`config.mk`:
```
export PLATFORM = asap7
export DESIGN_NAME = ped_request_ctrl
export DESIGN_NICKNAME = d
export VERILOG_FILES = /design/src/rtl/ped_request_ctrl.sv
export SDC_FILE = /design/constraint.sdc
export NUM_CORES = 1
export LEC_CHECK = 0
export ABC_AREA = 1
export BUFFER_PORTS_ARGS = -buffer_cell BUFx2_ASAP7_75t_R
export CORE_MARGIN = 1.5
export CORE_UTILIZATION = 62
export CORNER = TC
export CTS_CLUSTER_DIAMETER = 30
export CTS_CLUSTER_SIZE = 16
export DETAILED_ROUTE_END_ITERATION = 10
export PLACE_DENSITY_LB_ADDON = 0.1
export SYNTH_ARGS = -nofsm -noshare
export SYNTH_HDL_FRONTEND = slang
export SYNTH_SLANG_ARGS = --single-unit
export TNS_END_PERCENT = 30
```
`constraint.sdc`:
```
# times in ps, capacitances in fF
create_clock -name clk -period 485 [get_ports clk]
set_input_delay 0 -clock clk [delete_from_list [all_inputs] [get_ports clk]]
set_output_delay 0 -clock clk [all_outputs]
set_load 1 [all_outputs]
```
`src/rtl/ped_request_ctrl.sv`:
```
// Pedestrian requester: conditions the crosswalk button, holds a request to the
// intersection controller until a full walk is served, then enforces a cooldown.
module ped_request_ctrl #(
    parameter int DEBOUNCE_CYC = 4,
    parameter int WALK_MIN     = 20,
    parameter int REQ_TIMEOUT  = 100,
    parameter int COOLDOWN     = 30,
    parameter int CNT_W        = 16
) (
    input  logic       clk,
    input  logic       reset,
    input  logic       btn_raw,
    input  logic       walk_green,
    output logic       ped_req,
    output logic       req_pending,
    output logic [7:0] walk_count,
    output logic       timeout_err,
    output logic       busy
);

    typedef enum logic [1:0] {IDLE, REQ, WALK, COOL} state_t;

    localparam logic [CNT_W-1:0] DEB_LAST  = CNT_W'(DEBOUNCE_CYC - 1);
    localparam logic [CNT_W-1:0] WALK_LAST = CNT_W'(WALK_MIN - 1);
    localparam logic [CNT_W-1:0] TMO_LAST  = CNT_W'(REQ_TIMEOUT - 1);
    localparam logic [CNT_W-1:0] COOL_LAST = CNT_W'(COOLDOWN - 1);
    localparam logic [CNT_W-1:0] DISP_MAX  = CNT_W'(255);

    logic             sync1, sync2;
    logic             deb, deb_d, press;
    logic [CNT_W-1:0] stab_cnt;

    state_t           state, state_nx;
    logic [CNT_W-1:0] wait_cnt, wait_nx;
    logic [CNT_W-1:0] walk_cnt, walk_nx;
    logic [CNT_W-1:0] cool_cnt, cool_nx;
    logic             latch, latch_nx;
    logic             tmo_nx;
    logic [7:0]       disp_nx;

    always_ff @(posedge clk or posedge reset) begin
        if (reset) begin
            sync1 <= 1'b0;
            sync2 <= 1'b0;
        end else begin
            sync1 <= btn_raw;
            sync2 <= sync1;
        end
    end

    // Debounced level flips only after DEBOUNCE_CYC consecutive disagreeing cycles.
    always_ff @(posedge clk or posedge reset) begin
        if (reset) begin
            deb      <= 1'b0;
            deb_d    <= 1'b0;
            press    <= 1'b0;
            stab_cnt <= '0;
        end else begin
            deb_d <= deb;
            press <= deb & ~deb_d;
            if (sync2 != deb) begin
                if (stab_cnt == DEB_LAST) begin
                    deb      <= sync2;
                    stab_cnt <= '0;
                end else begin
                    stab_cnt <= stab_cnt + 1'b1;
                end
            end else begin
                stab_cnt <= '0;
            end
        end
    end

    always_ff @(posedge clk or posedge reset) begin
        if (reset) begin
            state    <= IDLE;
            wait_cnt <= '0;
            walk_cnt <= '0;
            cool_cnt <= '0;
            latch    <= 1'b0;
        end else begin
            state    <= state_nx;
            wait_cnt <= wait_nx;
            walk_cnt <= walk_nx;
            cool_cnt <= cool_nx;
            latch    <= latch_nx;
        end
    end

    always_comb begin
        state_nx = state;
        wait_nx  = wait_cnt;
        walk_nx  = walk_cnt;
        cool_nx  = cool_cnt;
        latch_nx = latch;
        tmo_nx   = 1'b0;
        case (state)
            IDLE: begin
                if (press) begin
                    state_nx = REQ;
                    wait_nx  = '0;
                end
            end
            REQ: begin
                // A grant on the timeout boundary wins over the timeout pulse.
                if (walk_green) begin
                    state_nx = WALK;
                    walk_nx  = WALK_LAST;
                end else if (wait_cnt == TMO_LAST) begin
                    tmo_nx  = 1'b1;
                    wait_nx = '0;
                end else begin
                    wait_nx = wait_cnt + 1'b1;
                end
            end
            WALK: begin
                if (!walk_green) begin
                    state_nx = REQ;
                    wait_nx  = '0;
                end else if (walk_cnt == '0) begin
                    state_nx = COOL;
                    cool_nx  = '0;
                    latch_nx = 1'b0;
                end else begin
                    walk_nx = walk_cnt - 1'b1;
                end
            end
            COOL: begin
                if (cool_cnt >= COOL_LAST && !walk_green) begin
                    // A press on the exit cycle itself still counts as latched.
                    if (latch || press) begin
                        state_nx = REQ;
                        wait_nx  = '0;
                    end else begin
                        state_nx = IDLE;
                    end
                    latch_nx = 1'b0;
                end else begin
                    if (press) latch_nx = 1'b1;
                    if (cool_cnt != {CNT_W{1'b1}}) cool_nx = cool_cnt + 1'b1;
                end
            end
            default: state_nx = IDLE;
        endcase
    end

    always_comb begin
        disp_nx = 8'd0;
        if (state_nx == WALK) begin
            if (walk_nx >= DISP_MAX) disp_nx = 8'hFF;
            else                     disp_nx = 8'(walk_nx + 1'b1);
        end
    end

    always_ff @(posedge clk or posedge reset) begin
        if (reset) begin
            ped_req     <= 1'b0;
            req_pending <= 1'b0;
            walk_count  <= 8'd0;
            timeout_err <= 1'b0;
            busy        <= 1'b0;
        end else begin
            ped_req     <= (state_nx == REQ) || (state_nx == WALK);
            req_pending <= (state_nx == REQ);
            walk_count  <= disp_nx;
            timeout_err <= tmo_nx;
            busy        <= (state_nx != IDLE);
        end
    end

endmodule

```
---- Yosys cells after proc, flatten, opt, wreduce, memory -nomap -nowiden ----
Cells that the tools add are included.
operators by class
  equal/unequal tests ..................... 19
  reductions and logical operators ........ 12
  bitwise logic cells ..................... 2
  mux-type cells .......................... 35
  div/mod/pow operators ................... 0
  shift-type cells ........................ 0
  order comparisons ....................... 2
  $mul .................................... 0
  $add $sub $neg .......................... 5
operators by type and width
  cell                                                                number
  two-way mux 16 bit                                                  15
  case mux 16 bit (2 select lines)                                    2
  case mux 16 bit (4 select lines)                                    1
  adder 16 x 1 -> 16 bit, second input constant                       3
  inequality test 2 bit, second input constant                        9
  == test 16 x 2 -> 1 bit, second input constant                      1
  == test 16 x 7 -> 1 bit, second input constant                      1
  greater-or-equal comparator 16 x 5 -> 1 bit, second input constant  1
  greater-or-equal comparator 16 x 8 -> 1 bit, second input constant  1
  logical NOT 16 bit                                                  1
  two-way mux 8 bit                                                   2
  inequality test 16 bit, second input constant                       1
  subtractor 16 x 1 -> 16 bit, second input constant                  1
  two-way mux 2 bit                                                   5
  AND reduction 5 bit                                                 2
  adder 8 x 1 -> 8 bit, second input constant                         1
  two-way mux 1 bit                                                   8
  case mux 2 bit (4 select lines)                                     1
  == test 2 bit, second input constant                                3
  == test 2 x 1 -> 1 bit, second input constant                       2
  AND reduction 4 bit                                                 1
  nonzero test 2 bit                                                  2
  inequality test 3 bit, second input constant                        1
  logical NOT 2 bit                                                   1
  other kinds (8)                                                     9
word-level totals
  latch bits .............................. 0
  output and inout bits ................... 12
  memories ................................ 0
  bits in writable memories ............... 0
  bits in read-only memories .............. 0
  register bits ........................... 84
  word-level logic and storage cells ...... 91

---- Logic depth before layout (Yosys ltp) ----
Gate-level depths: netlist (run 1).
  depth after elaboration ................. 7
  depth in mapped cells ................... 15
  depth with buffers taken out ............ 14

---- Least setup slack after synthesis (run 1) ----
Ideal clock, no wire load.
  path kind ............................... reg-to-reg
  start ................................... reg cool_cnt[0]
  end ..................................... reg cool_cnt[6]
  required time ........................... 463.5 ps
  cell stages (with the launch flop) ...... 12
  data arrival time ....................... 356.8 ps
  setup slack ............................. 106.8 ps
  clock period less this slack ............ 378.2 ps
  setup time .............................. 21.5 ps
  path buffers ............................ 1
  cell sequence ........................... DFFASRHQNx1 > NOR3x1 > NAND3x2 > NOR3x2 > NAND3x2 > NOR3x1 > NAND2x2 > NOR2x1 > AOI21x1 > BUFx6f > OAI21x1 > NAND2x2
between the ends
  word-level cells in the longest chain between the ends .. 4
  elaborated cells on any way between the ends .. 10
  classes of those cells .................. add/sub (1); order compare (1); eq/ne (3); mux (3); reduce/logical (2)
ends and longest elaborated chain
  what                                                                                          line      RTL
  from (decl)                                                                                   36        logic [CNT_W-1:0] cool_cnt, cool_nx;
  from (signal assigned)                                                                        85        cool_cnt <= cool_nx;
  adder 16 x 1 -> 16 bit / greater-or-equal comparator 16 x 5 -> 1 bit (equally long branches)  140, 129
  two-way mux 16 bit / logical AND 1 bit (equally long branches)                                140, 129
  two-way mux 16 bit / inequality test 2 bit (equally long branches)                            --
  case mux 16 bit (2 select lines) / AND reduction 5 bit (equally long branches)                --
Parallel ways exist; a longest one is shown, timed or not. The select of a mux whose other input is x is not followed.
A chain may end at the register's enable or synchronous reset.

---- Worst setup path after layout (run 1) ----
  start ................................... reg state[1]
  end ..................................... reg wait_cnt[15]
between the ends
  word-level cells in the longest chain between the ends .. 3
  elaborated cells on any way between the ends .. 11
  classes of those cells .................. eq/ne (8); mux (1); reduce/logical (2)
ends and longest elaborated chain
  what                                    line  RTL
  from (decl)                             33    state_t state, state_nx;
  from (signal assigned)                  82    state <= state_nx;
  == test 2 bit (tied with other cells)   97    case (state)
  inequality test 2 bit (no source line)  --
  AND reduction 5 bit (no source line)    --
  to (signal assigned)                    83    wait_cnt <= wait_nx;
  to (decl)                               34    logic [CNT_W-1:0] wait_cnt, wait_nx;
Parallel ways exist; a longest one is shown, timed or not.

==> metrics.cfg, run 1 <==
[grt]
gr-max-usage-layer=M2
grt_overflow=0
m3_usage_pct=17.3
grt_max_degree=85
grt_pass1_wl_um=2260
gr-usage-m2_pct=17.8
grt_use_m4_pct=1.50
grtUsageTotal_pct=8.05
grt_pass1_vias=4976

[sta]
tns_ps=0
rsz0062_at_grt=false
finalWorstSetupSlack_ps=47.5
holdWs_ps=3.93
setup_violations=0
tightest_slew_ps=256
drv_slew=0
fmax_mhz=2290
slew_headroom_pct=19.9
layout_min_cycle_time_ps=437
hold_violations=0
worst_clock_skew_ps=4.59
period_share_pct=90.2

[drt]
drt-total-wl_um=1320
ant_nets=0
initialDrtViolationCount=131
drc=0
routedWlPerCell_um=1.64
via_per_inst=6.59
first_pass_iters=3
vias=5315

[clock_network]
cts_tree=done
postCtsResizedCells=0
cts-root-buf=BUFx4
cts.sink_count=84
cts.clk_slew.worst_paths_ps=26
postCtsSetupRepairBufs=0
insertion_delay_ps=66
cts_max_level=3
cts_inserted_buffers=9
cts_buffer_depth=2

[floorplanning]
ios=16
initial_utilization_pct=63.1
die_w_um=14.5
die_h_um=14.5
rows=42
coreArea_sq_um=130
dieArea_sq_um=211

[pwr]
powerDensity_nw_per_um2=6980
vdd_drop_max_mv=2.55
power_switching_mw=0.320
power_mw=0.633
p_sw_share_pct=50.6
p_comb_share_pct=49.5
clockPowerShare_pct=19.1
internal_power_mw=0.313
p_leak_nw=66.9
seqPwrFrac_pct=31.4

[run_status]
status=completed

[critical_path]
required_ps=531
startpoint_type=flop
cp_data_arrival_time_ps=484
cp_cell_sequence=INVx3 > NOR2x2 > NAND2x1 > INVx1 > NOR2x1 > AND2x2 > INVx2 > NOR2x2 > INVx2 > OAI21x1
crit_path_end_kind=flop
cpMaxStageDelayCell=DFFASRHQNx1
critical_path_class=reg -> reg
crit_path_max_incr_delay_ps=87
crit_path_max_fanout=14

[placement]
hpwl_um=981
portBuffers=15
routabilityCongestion=0.523
pre_cts_ws_ps=48.9

[logic_synthesis]
synth_area_per_cell_sq_um=0.135
syn_inst=608
synthArstFlopShare_pct=100
ys_ff_latch=84
yosysUniqueCellTypes=34
synth_compound_area_share_pct=16.2
ys_warn_count=1
synth-simple-area-share_pct=34.0
synth_fa_ha_area_share_pct=0
synth_area_sq_um=82.2
synth_ff_type=DFFASRHQNx1
seq_area_frac_synth_pct=38.7
synth_comb_area_leader=simple AND/OR/NAND/NOR gates
synth_xor_xnor_area_share_pct=2.93

[job]
max_cap_viol_count=0

[hold_path]
hold_class=in -> reg

[layout]
n_antenna_cell=0
fin_nets=722
syn2layout_area_growth_pct=10.3
final_core_util_pct=69.5
drive_gt1_share_pct=20.1

## metal layers
metal,wire (um),up-vias,part of all wire (%)
M5,30,0,2.3
M7,0,-,0
M4,76,27,5.7
M6,0,0,0
M3,714,193,54
M1,-,2073,-
M2,500,3022,38
## sequential cells by signal, indices dropped and copies added (netlist names)
| name | flops |
|---|---|
| cool_cnt | 16 |
| req_pending | 1 |
| walk_cnt | 16 |
| timeout_err | 1 |
| deb | 1 |
| latch | 1 |
| deb_d | 1 |
| sync1 | 1 |
| busy | 1 |
| sync2 | 1 |
| wait_cnt | 16 |
| state | 2 |
| walk_count | 8 |
| stab_cnt | 16 |
| ped_req | 1 |
| press | 1 |
## worst paths after layout
check | cells past startpoint | slack (ps) | end | from
max | 10 | 48 | wait_cnt[15] | state[1]
min | 5 | 4 | walk_cnt[14] | walk_green
min in group asynchronous | 7 | 18 | stab_cnt[0] | reset
max reg2reg | 10 | 48 | wait_cnt[15] | state[1]
max in group asynchronous | 7 | 373 | wait_cnt[0] | reset
min reg2reg | 1 | 48 | sync2 | sync1
## critical path, delay by kind of cell (launching register included)
| kind | cells | cell delay (ps) |
|---|---|---|
| buffers and inverters | 4 | 141 |
| flip-flops | 1 | 87 |
| AO/OA/AOI/OAI | 1 | 23 |
| AND/OR/NAND/NOR | 5 | 163 |
## final cells by class
cell class,count,area [sq um]
Clock buffer,11,1.17
Clock inverter,5,0.437
Fill cell,710,39.7
Inverter,109,4.97
Multi-Input combinational cell,399,43.7
Sequential cell,84,31.8
Tap cell,84,2.45
Tie cell,84,3.67
Timing Repair Buffer,31,2.46
## cells in the mapped netlist (4+ instances only)
cell type	instances	area [sq um]
AND3x1	42	3.67
NAND2x1	68	5.95
AND5x1	4	0.467
OR3x1	9	0.787
INVx1	98	4.29
DFFASRHQNx1	84	31.8
AOI21x1	29	3.38
NAND2x2	19	2.77
NOR3x1	5	0.802
NAND3x1	19	3.05
AND2x2	21	1.84
AO21x1	21	1.84
XOR2x2	12	1.92
OA21x2	13	1.33
BUFx2	8	0.583
INVx2	9	0.525
OAI21x1	53	6.18
AND4x1	10	1.02
NOR2x1	48	4.20
NOR2x2	6	0.875
## through the flow
| step | cell area, sq um | cells |
|---|---|---|
| global placement | 88.4 | 781 |
| finish | 90.7 | 807 |
| detailed placement | 88.4 | 781 |
| global route | 90.7 | 807 |
| floorplan | 85.9 | 691 |
| CTS | 90.5 | 805 |
## logic make-up after synthesis
family | Yosys count
flip-flops | 84
AO/OA/AOI/OAI | 120
AND/OR/NAND/NOR | 264
other | 1
buffers and inverters | 124
XOR/XNOR | 15
## timing repair
| action | 4_1_cts | 5_1_grt |
|---|---|---|
| setup endpoints to repair | 0 | 0 |
| hold buffers | 8 | 2 |
| endpoints found under the hold margin | 88 | 16 |
## power by group through the flow
stage | registers (mW) | clock network, mW | logic, mW
2_1_floorplan | 0.197 | 0 | 0.308
3_3_place_gp | 0.202 | 0 | 0.310
3_5_place_dp | 0.203 | 0 | 0.313
4_1_cts | 0.199 | 0.123 | 0.314
5_1_grt | 0.201 | 0.130 | 0.330
6_report | 0.199 | 0.121 | 0.314
## cells in the final DEF (no fill, tap or decap), types with 2 or more instances in the layout
| cell type | n |
|---|---|
| NAND3x2 | 3 |
| OR4x1 | 2 |
| DFFASRHQNx1 | 84 |
| NAND2x2 | 19 |
| BUFx2 | 26 |
| INVx4 | 2 |
| NOR2x2 | 6 |
| AND2x2 | 21 |
| BUFx3 | 4 |
| OR2x2 | 3 |
| OA21x2 | 13 |
| XNOR2x2 | 3 |
| AOI21x1 | 29 |
| TIEHIx1 | 84 |
| OAI21x1 | 53 |
| AOI211x1 | 2 |
| AND2x4 | 2 |
| INVx3 | 4 |
| AND3x1 | 42 |
| AO21x1 | 21 |
| BUFx4 | 9 |
| NOR3x1 | 5 |
| NAND2x1 | 68 |
| BUFx6f | 2 |
| AND4x1 | 10 |
| AND5x1 | 4 |
| INVx2 | 10 |
| XOR2x2 | 12 |
| NOR3x2 | 3 |
| OR3x1 | 9 |
| NOR2x1 | 48 |
| INVx1 | 97 |
| NAND3x1 | 19 |
(Power assumes the default switching activity.)
==> run 2: changes to the inputs <==
--- a/config.mk
+++ b/config.mk
@@ -7,7 +7,7 @@
 export LEC_CHECK = 0
 export ABC_AREA = 1
 export BUFFER_PORTS_ARGS = -buffer_cell BUFx2_ASAP7_75t_R
-export CORE_MARGIN = 1.5
+export CORE_MARGIN = 1
 export CORE_UTILIZATION = 62
 export CORNER = TC
 export CTS_CLUSTER_DIAMETER = 30
==> constraint.sdc (replaced) <==
# times in ps, capacitances in fF
create_clock -name clk -period 485 [get_ports clk]
set_input_delay 97 -clock clk [delete_from_list [all_inputs] [get_ports clk]]
set_output_delay 97 -clock clk [all_outputs]
set_load 1 [all_outputs]
==> metrics.cfg, run 2 (same netlist as run 1, synthesis figures left out) <==
[placement]
portBuffers=15
dp_cells=783
routabilityCongestion=0.549
hpwl_um=1000

[hold_path]
min_from=btn_raw
hold_depth=1
hold_class=in -> reg

[floorplanning]
rows=42
dieArea_sq_um=183
coreArea_sq_um=130
ios=16
initial_utilization_pct=63.4
die_h_um=13.5
die_w_um=13.5

[sta]
slew_headroom_pct=48.4
rsz0062_at_grt=false
worst_clock_skew_ps=4.51
layout_min_cycle_time_ps=441
tns_ps=0
hold_violations=0
tightest_slew_ps=165
fmax_mhz=2270
drv_slew=0
period_share_pct=90.9
setup_violations=0

[grt]
grt_pass1_wl_um=2220
m3_usage_pct=20.4
grtUsageTotal_pct=9.41
grt_overflow=0
grt_max_degree=39
grt_use_m4_pct=1.59
gr-usage-m2_pct=20.7
gr-max-usage-layer=M2
grt_pass1_vias=4974

[pwr]
p_leak_nw=66.8
vdd_drop_max_mv=2.52
powerDensity_nw_per_um2=7120

[drt]
ant_nets=0
via_per_inst=6.61
drc=0
initialDrtViolationCount=146
drt-total-wl_um=1300
vias=5284
routedWlPerCell_um=1.62
first_pass_iters=3

[critical_path]
crit_path_max_fanout=14
cp_cell_sequence=INVx3 > NOR2x2 > NAND2x1 > INVx1 > NOR2x1 > AND2x2 > INVx2 > NOR2x2 > INVx2 > OAI21x1
crit_buf_inv=4
r2r-start=state[1]
cp.depth=10
startpoint_type=flop
critPathLaunch=state[1]
cpMaxStageDelayCell=DFFASRHQNx1
cp_data_arrival_time_ps=487
required_ps=531
crit_path_max_incr_delay_ps=88
critical_path_class=reg -> reg
crit_family=simple AND/OR/NAND/NOR gates
r2r_cells=10
crit_path_end_kind=flop

[clock_network]
cts_buffer_depth=2
postCtsSetupRepairBufs=0
postCtsResizedCells=0
cts.clk_slew.worst_paths_ps=27
ctsHoldBuffers=0
cts_inserted_buffers=9
cts.sink_count=84
insertion_delay_ps=66
cts_max_level=3
cts-root-buf=BUFx4
cts_tree=done

[layout]
fin_nets=714
mostFrequentLayoutCells=97 x INVx1, 84 x DFFASRHQNx1, 84 x TIEHIx1
syn2layout_area_growth_pct=9.79
finalNonFillerCells=799
drive_gt1_share_pct=19.2
layout_commonest_cell=INVx1
n_antenna_cell=0

[job]
max_cap_viol_count=0

[run_status]
status=completed

## run 2: cell count changes in the layout (fill, tap and decap cells not counted)
cell / previous run / this run
BUFx2: 26 / 15
BUFx3: 4 / 7
BUFx6f: 2 / 1
BUFx8: 1 / 3
INVx3: 4 / 2
INVx4: 2 / 3
## run 2: final cells by class
| cell class | instances | area, sq um |
|---|---|---|
| Timing Repair Buffer | 23 | 1.85 |
| Tie cell | 84 | 3.67 |
| Sequential cell | 84 | 31.8 |
| Clock buffer | 12 | 1.44 |
| Tap cell | 84 | 2.45 |
| Fill cell | 693 | 39.5 |
| Clock inverter | 4 | 0.379 |
| Multi-Input combinational cell | 399 | 43.7 |
| Inverter | 109 | 4.97 |
## run 2: per-layer routing
metal	vias up	wire length (um)
M6	0	0
M1	2057	-
M4	26	77
M3	214	716
M5	0	35
M2	2987	467
M7	-	0
## run 2: per-stage QoR
stage / util (%) / power (mW) / hold WS [ps] / area [sq um] / setup WS, ps
after detailed placement: 68.1 / 0.516 / 47.1 / 88.5 / 36.0
after floorplan: - / 0.505 / 46.6 / 85.9 / 88.9
final: 69.6 / 0.643 / 27.5 / 90.3 / 44.1
after global placement: 68.1 / 0.511 / 47.2 / 88.5 / 41.1
after global routing: 69.6 / 0.670 / 21.4 / 90.3 / 23.6
after CTS: 69.6 / 0.647 / 26.0 / 90.3 / 45.2
## run 2: final timing paths
check	endpoint	slack, ps
max	wait_cnt[15]	44
min	sync1	27
max reg2reg	wait_cnt[15]	44
min reg2reg	sync2	45
max in group asynchronous	walk_count[6]	311
min in group asynchronous	stab_cnt[0]	61
## run 2: where the power goes
part,total (mW),switching (mW),internal [mW]
registers,0.198,0.0271,0.171
clock network,0.132,0.0737,0.0584
logic,0.313,0.220,0.0930
total,0.643,0.320,0.323
## run 2: worst reg2reg max path, delay by kind of cell (launching register included)
| family | cells | stage delay, ps |
|---|---|---|
| and+or+nand+nor | 5 | 164 |
| buffers and inverters | 4 | 146 |
| DFF | 1 | 88 |
| AOI/OAI and AO/OA | 1 | 24 |
